## src/rtl/ppu_pkg.sv

```systemverilog
// Shared PPU definitions: sprite-search state encoding, OAM layout constants,
// slot record format and the sprite/line intersection arithmetic.
package ppu_pkg;

    typedef enum logic [1:0] {
        S_IDLE,
        S_SCAN_Y,
        S_SCAN_X,
        S_FINISH
    } scan_state_t;

    localparam int OAM_ENTRY_BYTES = 4;
    localparam int OAM_Y_OFS       = 0;
    localparam int OAM_X_OFS       = 1;

    localparam int SPRITE_Y_BIAS  = 16;
    localparam int SPRITE_H_SMALL = 8;
    localparam int SPRITE_H_LARGE = 16;

    localparam int OAM_IDX_W  = 6;
    localparam int SLOT_ROW_W = 4;

    typedef struct packed {
        logic [OAM_IDX_W-1:0]  idx;
        logic [7:0]            x;
        logic [SLOT_ROW_W-1:0] row;
    } slot_t;

    function automatic logic [7:0] oam_addr(input logic [OAM_IDX_W-1:0] entry, input int ofs);
        return 8'({2'b00, entry} * 8'(OAM_ENTRY_BYTES) + 8'(ofs));
    endfunction

    // Row of the sprite that lands on this line; wraps when the sprite starts below it.
    function automatic logic [8:0] sprite_offset(input logic [7:0] line, input logic [7:0] y);
        return {1'b0, line} + 9'(SPRITE_Y_BIAS) - {1'b0, y};
    endfunction

    function automatic logic sprite_visible(input logic [7:0] line, input logic [7:0] y,
                                            input logic tall);
        logic [8:0] biased;
        logic [8:0] height;
        biased = {1'b0, line} + 9'(SPRITE_Y_BIAS);
        height = tall ? 9'(SPRITE_H_LARGE) : 9'(SPRITE_H_SMALL);
        return (biased >= {1'b0, y}) && (sprite_offset(line, y) < height);
    endfunction

endpackage

```

## src/rtl/ppu_sprite_slot_buffer.sv

```systemverilog
// Per-line list of sprites found by the OAM scan; one synchronous write port
// for the scanner and a combinational read port for the sprite fetcher.
module ppu_sprite_slot_buffer
    import ppu_pkg::*;
#(
    parameter int MAX_SPRITES = 10,
    parameter int SLOT_W      = 4
) (
    input  logic              clk,
    input  logic              wr_en,
    input  logic [SLOT_W-1:0] wr_slot,
    input  slot_t             wr_data,
    input  logic [SLOT_W-1:0] rd_slot,
    output slot_t             rd_data
);

    // Contents are rebuilt every line, so the storage needs no reset.
    slot_t slots [MAX_SPRITES];

    always_ff @(posedge clk) begin
        for (int i = 0; i < MAX_SPRITES; i++) begin
            if (wr_en && (wr_slot == SLOT_W'(i))) begin
                slots[i] <= wr_data;
            end
        end
    end

    always_comb begin
        rd_data = '0;
        for (int i = 0; i < MAX_SPRITES; i++) begin
            if (rd_slot == SLOT_W'(i)) begin
                rd_data = slots[i];
            end
        end
    end

endmodule

```

## src/rtl/ppu_oam_scan.sv

```systemverilog
// PPU mode-2 sprite search: walks all OAM entries (Y then X byte, two clocks
// per entry) and records the first MAX_SPRITES that intersect the current line.
module ppu_oam_scan
    import ppu_pkg::*;
#(
    parameter int NUM_ENTRIES = 40,
    parameter int MAX_SPRITES = 10
) (
    input  logic       clk,
    input  logic       reset,
    input  logic       start,
    input  logic [7:0] ly,
    input  logic       obj_size,
    input  logic       dma_active,
    output logic [7:0] adr_oam,
    output logic       read,
    input  logic [7:0] din,
    output logic       busy,
    output logic       done,
    output logic [3:0] count,
    input  logic [3:0] rd_slot,
    output logic [5:0] rd_idx,
    output logic [7:0] rd_x,
    output logic [3:0] rd_row
);

    localparam int SLOT_W = 4;

    scan_state_t          state;
    logic                 start_q;
    logic [7:0]           ly_q;
    logic                 tall_q;
    logic [OAM_IDX_W-1:0] entry;
    logic                 pending;
    logic [3:0]           row_q;
    logic                 dma_seen;

    logic                 commit;
    logic [OAM_IDX_W-1:0] commit_idx;
    logic [8:0]           y_offset;
    slot_t                wr_data;
    slot_t                rd_data;

    // An entry's X byte arrives one state after its Y check, so the slot write
    // happens in the next SCAN_Y (or in FINISH for the last entry).
    always_comb begin
        commit     = 1'b0;
        commit_idx = entry;
        if ((state == S_SCAN_Y || state == S_FINISH) && pending &&
            (count < 4'(MAX_SPRITES))) begin
            commit = 1'b1;
        end
        if (state == S_SCAN_Y) begin
            commit_idx = entry - 6'd1;
        end
        wr_data  = '{idx: commit_idx, x: din, row: row_q};
        y_offset = sprite_offset(ly_q, din);
    end

    always_ff @(posedge clk or posedge reset) begin
        if (reset) begin
            state    <= S_IDLE;
            start_q  <= 1'b0;
            ly_q     <= '0;
            tall_q   <= 1'b0;
            entry    <= '0;
            count    <= '0;
            pending  <= 1'b0;
            row_q    <= '0;
            dma_seen <= 1'b0;
            busy     <= 1'b0;
            done     <= 1'b0;
            read     <= 1'b0;
            adr_oam  <= '0;
        end else begin
            start_q <= start;
            done    <= 1'b0;
            if (start) begin
                ly_q   <= ly;
                tall_q <= obj_size;
            end

            if (start_q) begin
                state    <= S_SCAN_Y;
                entry    <= '0;
                count    <= '0;
                pending  <= 1'b0;
                dma_seen <= 1'b0;
                busy     <= 1'b1;
                read     <= 1'b1;
                adr_oam  <= oam_addr('0, OAM_Y_OFS);
            end else begin
                case (state)
                    S_IDLE: begin
                        read <= 1'b0;
                    end
                    S_SCAN_Y: begin
                        if (commit) begin
                            count <= count + 4'd1;
                        end
                        dma_seen <= dma_active;
                        state    <= S_SCAN_X;
                        read     <= 1'b1;
                        adr_oam  <= oam_addr(entry, OAM_X_OFS);
                    end
                    S_SCAN_X: begin
                        // A byte read while DMA owns OAM is garbage; drop the whole entry.
                        pending <= sprite_visible(ly_q, din, tall_q) && !dma_seen && !dma_active;
                        row_q   <= y_offset[3:0];
                        if (entry == 6'(NUM_ENTRIES - 1)) begin
                            state <= S_FINISH;
                            read  <= 1'b0;
                        end else begin
                            entry   <= entry + 6'd1;
                            state   <= S_SCAN_Y;
                            read    <= 1'b1;
                            adr_oam <= oam_addr(entry + 6'd1, OAM_Y_OFS);
                        end
                    end
                    S_FINISH: begin
                        if (commit) begin
                            count <= count + 4'd1;
                        end
                        pending <= 1'b0;
                        state   <= S_IDLE;
                        busy    <= 1'b0;
                        done    <= 1'b1;
                    end
                    default: begin
                        state <= S_IDLE;
                    end
                endcase
            end
        end
    end

    ppu_sprite_slot_buffer #(
        .MAX_SPRITES (MAX_SPRITES),
        .SLOT_W      (SLOT_W)
    ) u_slots (
        .clk     (clk),
        .wr_en   (commit),
        .wr_slot (count),
        .wr_data (wr_data),
        .rd_slot (rd_slot),
        .rd_data (rd_data)
    );

    assign rd_idx = rd_data.idx;
    assign rd_x   = rd_data.x;
    assign rd_row = rd_data.row;

endmodule

```

## config.mk

```make
export PLATFORM = asap7
export DESIGN_NAME = ppu_oam_scan
export DESIGN_NICKNAME = d
export VERILOG_FILES = /design/src/rtl/ppu_pkg.sv /design/src/rtl/ppu_sprite_slot_buffer.sv /design/src/rtl/ppu_oam_scan.sv
export SDC_FILE = /design/constraint.sdc
export NUM_CORES = 1
export LEC_CHECK = 0
export BUFFER_PORTS_ARGS = -buffer_cell BUFx4_ASAP7_75t_R
export CORE_ASPECT_RATIO = 0.6
export CORE_MARGIN = 0.75
export CORE_UTILIZATION = 55
export CORNER = BC
export DETAILED_ROUTE_END_ITERATION = 8
export PLACE_DENSITY = 0.78
export SYNTH_ARGS = -nofsm -noshare
export SYNTH_HDL_FRONTEND = slang
export SYNTH_HIERARCHICAL = 1
export SYNTH_MINIMUM_KEEP_SIZE = 0
export SYNTH_SLANG_ARGS = --single-unit
```

## constraint.sdc

```tcl
# times in ps, capacitances in fF
create_clock -name clk -period 380 [get_ports clk]
set_clock_uncertainty 15 [all_clocks]
set_input_delay 114 -clock clk [delete_from_list [all_inputs] [get_ports clk]]
set_output_delay 114 -clock clk [all_outputs]
set_load 2 [all_outputs]
```

## Word-level counts from Yosys, hierarchy flattened

Memory sizes are Yosys's and may differ from the RTL's.
Index checks and enable logic that the tools add are counted.

| operators by class | value |
|---|---|
| add/sub/neg operators | 6 |
| magnitude comparators | 3 |
| equality and inequality tests | 24 |
| muxes and demuxes | 83 |
| bitwise gates (word level) | 1 |
| reduce and logical (&&, ||, !) cells | 44 |

Operators with widths:

| kind | count |
|---|---|
| two-way mux 18 bit | 19 |
| OR reduction 18 bit | 9 |
| two-way mux 4 bit | 12 |
| two-way mux 1 bit | 39 |
| == test 4 x 3 -> 1 bit (second input constant) | 8 |
| two-way mux 6 bit | 4 |
| == test 4 x 2 -> 1 bit (second input constant) | 4 |
| == test 4 bit (second input constant) | 4 |
| two-way mux 8 bit | 2 |
| case mux 8 bit (2 select lines) | 1 |
| logical AND 1 bit | 15 |
| nonzero test 2 bit | 5 |
| adder 8 x 5 -> 9 bit (second input constant) | 1 |
| >= comparator 9 x 8 -> 1 bit | 1 |
| less-than comparator 9 x 5 -> 1 bit | 1 |
| subtractor 9 x 8 -> 9 bit | 1 |
| adder 8 x 1 -> 8 bit (second input constant) | 1 |
| == test 4 x 1 -> 1 bit (second input constant) | 2 |
| zero test 4 bit | 2 |
| AND reduction 2 bit | 4 |
| nonzero test 4 bit | 2 |
| adder 6 x 1 -> 6 bit (second input constant) | 1 |
| == test 6 bit (second input constant) | 1 |
| case mux 2 bit (3 select lines) | 1 |
| other kinds (17) | 21 |

| storage, ports and cells | value |
|---|---|
| register bits | 39 |
| memory bits (writable) | 180 |
| input bits | 25 |
| output and inout bits | 33 |
| word-level logic and storage cells | 175 |
| memories | 1 |

Memories:

| memory | words | bits a word | read ports | clocked after Yosys merged registers in | wr ports | RTL line | text |
|---|---|---|---|---|---|---|---|
| u_slots.slots | 10 | 18 | 10 | 0 | 1 | ppu_sprite_slot_buffer.sv:18 | `slot_t slots [MAX_SPRITES];` |

## Longest topological paths before layout

| logic depth | value |
|---|---|
| word-level depth | 18 |
| gate-level depth with buffers | 9 |
| gate-level depth less buffers | 9 |

## Hierarchy

Netlist, hierarchy kept.

By module, submodules not included:

| module | times used | cells an instance | area each (um^2) | seq. area each (um^2) |
|---|---|---|---|---|
| ppu_sprite_slot_buffer | 1 | 906 | 120.314 | 52.488 |
| ppu_oam_scan | 1 | 242 | 34.642 | 14.405 |

## Worst setup path after synthesis

No wires, ideal clock.

| timing | value |
|---|---|
| kind | input to output |
| from | in rd_slot[3] |
| to | out rd_idx[1] |
| arrival time | 234.5 ps |
| data required time | 251.0 ps |
| setup slack | 16.5 ps |
| cell stages on the path | 7 |
| path buffers | 2 |
| cell sequence | BUFx6f -> INVx4 -> AND3x2 -> BUFx3 -> AO221x1 -> OA21x2 -> OR4x1 |

| on the way | value |
|---|---|
| longest elaborated chain between the ends | 11 |
| elaborated cells between the ends (all ways) | 20 |
| classes of those cells | eq/ne: 9; mux: 10; reduce/logical: 1 |

Ends and longest elaborated chain:

| item | RTL line | text |
|---|---|---|
| from (decl) | ppu_oam_scan.sv:21 | `input logic [3:0] rd_slot,` |
| zero test 4 bit | ppu_sprite_slot_buffer.sv:31 | `if (rd_slot == SLOT_W'(i)) begin` |
| two-way mux 18 bit (9 in a row) | ppu_sprite_slot_buffer.sv:31 |  |
| two-way mux 18 bit (*) | ppu_sprite_slot_buffer.sv:31 |  |
| to (decl) | ppu_oam_scan.sv:22 | `output logic [5:0] rd_idx,` |

Mark *: on every way between the ends. The rest lies on a longest branch, timed or not.

## Worst setup path after layout

| timing | value |
|---|---|
| from | in rd_slot[0] |
| to | out rd_x[2] |

| on the way | value |
|---|---|
| longest elaborated chain between the ends | 11 |
| elaborated cells between the ends (all ways) | 20 |
| classes of those cells | eq/ne: 9; mux: 10; reduce/logical: 1 |

Ends and longest elaborated chain:

| item | RTL line | text |
|---|---|---|
| zero test 4 bit | ppu_sprite_slot_buffer.sv:31 |  |
| two-way mux 18 bit (9 in a row) | ppu_sprite_slot_buffer.sv:31 |  |
| two-way mux 18 bit (*) | ppu_sprite_slot_buffer.sv:31 |  |
| to (decl) | ppu_oam_scan.sv:23 | `output logic [7:0] rd_x,` |

Marked as above.

==> impl_metrics.json <==
{
  "outcome": "complete, but fails checks",
  "violations": "negative setup slack",
  "dp.cells": 1293,
  "utilization_pct": 61.8,
  "wl_m3_mm": 1.37,
  "vias": 10400,
  "timing.setup.critical_path_class": "in2out",
  "finalWorstSetupSlack_ps": -2.22,
  "grt_pass1_wl_mm": 4.92,
  "total_power_mw": 1.78,
  "rows": 47,
  "synth.distinct_cells": 50,
  "cts.sinks": 218,
  "drc": 0,
  "initial_core_util_pct": 56.4,
  "numCtsBuffers": 12,
  "finalCriticalPeriod_ps": 382,
  "layout.nets": 1250,
  "ys_seq_area_share_pct": 43.2,
  "placed_area_um2": 162,
  "tightest_slew_ps": 115,
  "r2r_setup_slack_ps": 82,
  "die_h_um": 14.5,
  "drive_above_1_share_pct": 34.2,
  "peakVddDrop_uv": 4860,
  "drt-total-wl_mm": 3.18,
  "areaGrowthSynthToFinish_pct": 9.62,
  "power.density_nw_per_um2": 10500,
  "ys_warn_count": 33,
  "first_iter_violations": 311,
  "whs_endpoint": "adr_oam[3]",
  "min_path_cells": 1,
  "arrival_ps": 253,
  "wl_per_cell_um": 2.40,
  "grt_overflow_total": 0,
  "ios": 58,
  "die_area_um2": 336,
  "cp.required_ps": 251,
  "finalNonFillerCells": 1322,
  "place_ws_ps": -20.8,
  "max_freq_mhz": 2620,
  "dr.pass1.iters": 4,
  "ant_nets": 0,
  "stdcell_area_um2": 170,
  "clockBufferDepth": 3,
  "dp_hpwl_mm": 2.08,
  "grt_pass1_vias": 9218,
  "dieWidth_um": 23.2,
  "relSlewSlack_pct": 64.1,
  "clkSlewWorstSetupHoldPaths_ps": 14,
  "route.m4.wl_um": 365,
  "rsz0062_at_grt": "true",
  "clockRootBuffer": "BUFx8",
  "gr-usage-all-layers_pct": 11.4,
  "cts_tree": "built",
  "avgSynthCellArea_um2": 0.135,
  "netlist_instances": 1148,
  "wl_m2_mm": 1.37,
  "ys_ff_latch": 218,
  "portBuffers": 56,
  "reg2reg_to": "u_slots/slots[8][0]",
  "antenna_cells": 0,
  "grt_max_degree": 39,
  "setup_viol": 3,
  "coreArea_um2": 275,
  "cap_violations": 0,
  "hold_path.class": "reg2reg",
  "start_kind": "input port",
  "drv_slew": 0,
  "crit_path_end_kind": "output pin",
  "min-delay-start": "adr_oam[3]",
  "fillers": 1339,
  "critical_path_peak_fanout": 15,
  "htree_levels": 1,
  "r2r-start": "state[0]",
  "syn-cell-area_um2": 155,
  "worst-r2r-cell-count": 8,
  "period_share_pct": 101,
  "finalWeightedCongestion": 0.570,
  "clock_latency_ps": 62,
  "vias_per_cell": 7.87,
  "report.final.hold_viol_count": 0,
  "leakage_nw": 114
}
[where the power goes]
part,leakage (nW),internal [mW],switching [mW],total (mW)
combinational,79.2,0.133,0.138,0.271
clock,4.57,0.335,0.299,0.634
sequential,29.8,0.854,0.0205,0.875
total,114,1.32,0.457,1.78
[through the flow]
| step | TNS, ps | hold WS [ps] |
|---|---|---|
| 2_1_floorplan | 0 | 23.0 |
| 3_3_place_gp | -288 | 24.3 |
| 3_5_place_dp | -292 | 24.5 |
| 4_1_cts | -2.33 | 24.7 |
| 5_1_grt | -15.6 | 26.3 |
| 6_report | -2.67 | 24.4 |
[state kept, by name (all words and copies together) (netlist names), 2 cells and up]
name           cells
u_slots/slots    180
count              4
ly_q               8
entry              6
adr_oam            7
state              2
row_q              4
[worst max-delay path: stages]
cell and delay, ps:
BUFx12f 11, INVx8 10, NAND2x2 13, BUFx6f 16
OAI22x1 10, OA21x2 20, OR4x1 24, BUFx4 20
[metal layers]
metal | part of all wire, % | track usage [%] | vias to the layer above
M1 | - | - | 3934
M2 | 43 | 31.0 | 5766
M3 | 43 | 20.4 | 617
M4 | 11 | 2.87 | 81
M5 | 2.2 | 1.63 | 0
M6 | 0 | 0 | 0
M7 | 0 | 0 | -
[cell families after synthesis]
logic type / count (synthesis) / synth area share [%]
adders and majority gates: 5 / 0.518
DFF: 218 / 43.2
buffers and inverters: 191 / 8.42
xor gates and xnor gates: 24 / 2.50
other: 2 / 0.0565
AOI/OAI and AO/OA: 349 / 24.5
and+or+nand+nor: 359 / 20.8
[synth_stat cells (all sizes together)]
cell	count	area, µm²
NAND2	188	16.6
DFFHQN	180	52.5
OA21	162	16.5
INV	97	4.37
BUF	94	8.68
AO21	73	6.39
NOR2	67	5.92
DFFASRHQN	38	14.4
OA211	35	4.08
OAI22	28	4.08
OR3	26	2.33
AND2	19	1.66
AND3	19	1.69
OR4	18	1.85
XNOR2	17	2.74
AOI21	13	1.52
OR2	12	1.08
OAI21	11	1.28
AO221	10	1.46
XOR2	7	1.14
OA22	4	0.583
AND4	3	0.306
AND5	3	0.350
AO222	3	0.525
AO32	3	0.350
AO33	3	0.437
MAJ	3	0.394
OR5	3	0.350
AO22	2	0.277
FA	2	0.408
AO211	1	0.233
AO31	1	0.233
NOR3	1	0.160
TIEHI	1	0.0437
TIELO	1	0.0437
[cells in the final DEF, fill, tap and decap left out, drive strengths merged, types with 4 or more instances in the layout]
cell type  Yosys  layout
OA211         35      35
AO21          73      73
TIEHI          1      38
AO221         10      10
OR4           18      18
XNOR2         17      17
OR2           12      12
AND2          19      19
OAI21         11      11
DFFASRHQN     38      38
AOI21         13      13
DFFHQN       180     180
OA22           4       4
OA21         162     162
INV           97      99
OR3           26      26
NOR2          67      67
XOR2           7       7
AND3          19      20
BUF           94     134
OAI22         28      28
NAND2        188     188
[final cells by class]
cell class,count,area (µm²),share of cell area (%)
repair buffers,117,13.7,8.06
clock inverters,2,0.160,0.0944
inverters,97,4.64,2.73
clock buffers,17,4.53,2.67
tie cells,39,1.71,1.00
multi-input cells,738,75.5,44.4
well taps,94,2.74,1.61
flip-flops and latches,218,66.9,39.4
[timing repair]
action,CTS,global route
pin swaps,8,19
setup buffers,3,2
setup endpoints to repair,18,17
cloned,5,1
hold buffers,0,0
resized for setup,49,14
[worst max path at each step]
stage                     startpoint         to  depth (start not counted)
after detailed placement  rd_slot[0]  rd_row[3]                          7
after global routing      rd_slot[0]    rd_x[4]                          9
after global placement    rd_slot[0]  rd_row[3]                          7
final                     rd_slot[0]    rd_x[2]                          8
after CTS                 rd_slot[1]  rd_idx[1]                          8
after floorplan           rd_slot[3]  rd_idx[1]                          7
(Power assumes the default switching activity.)
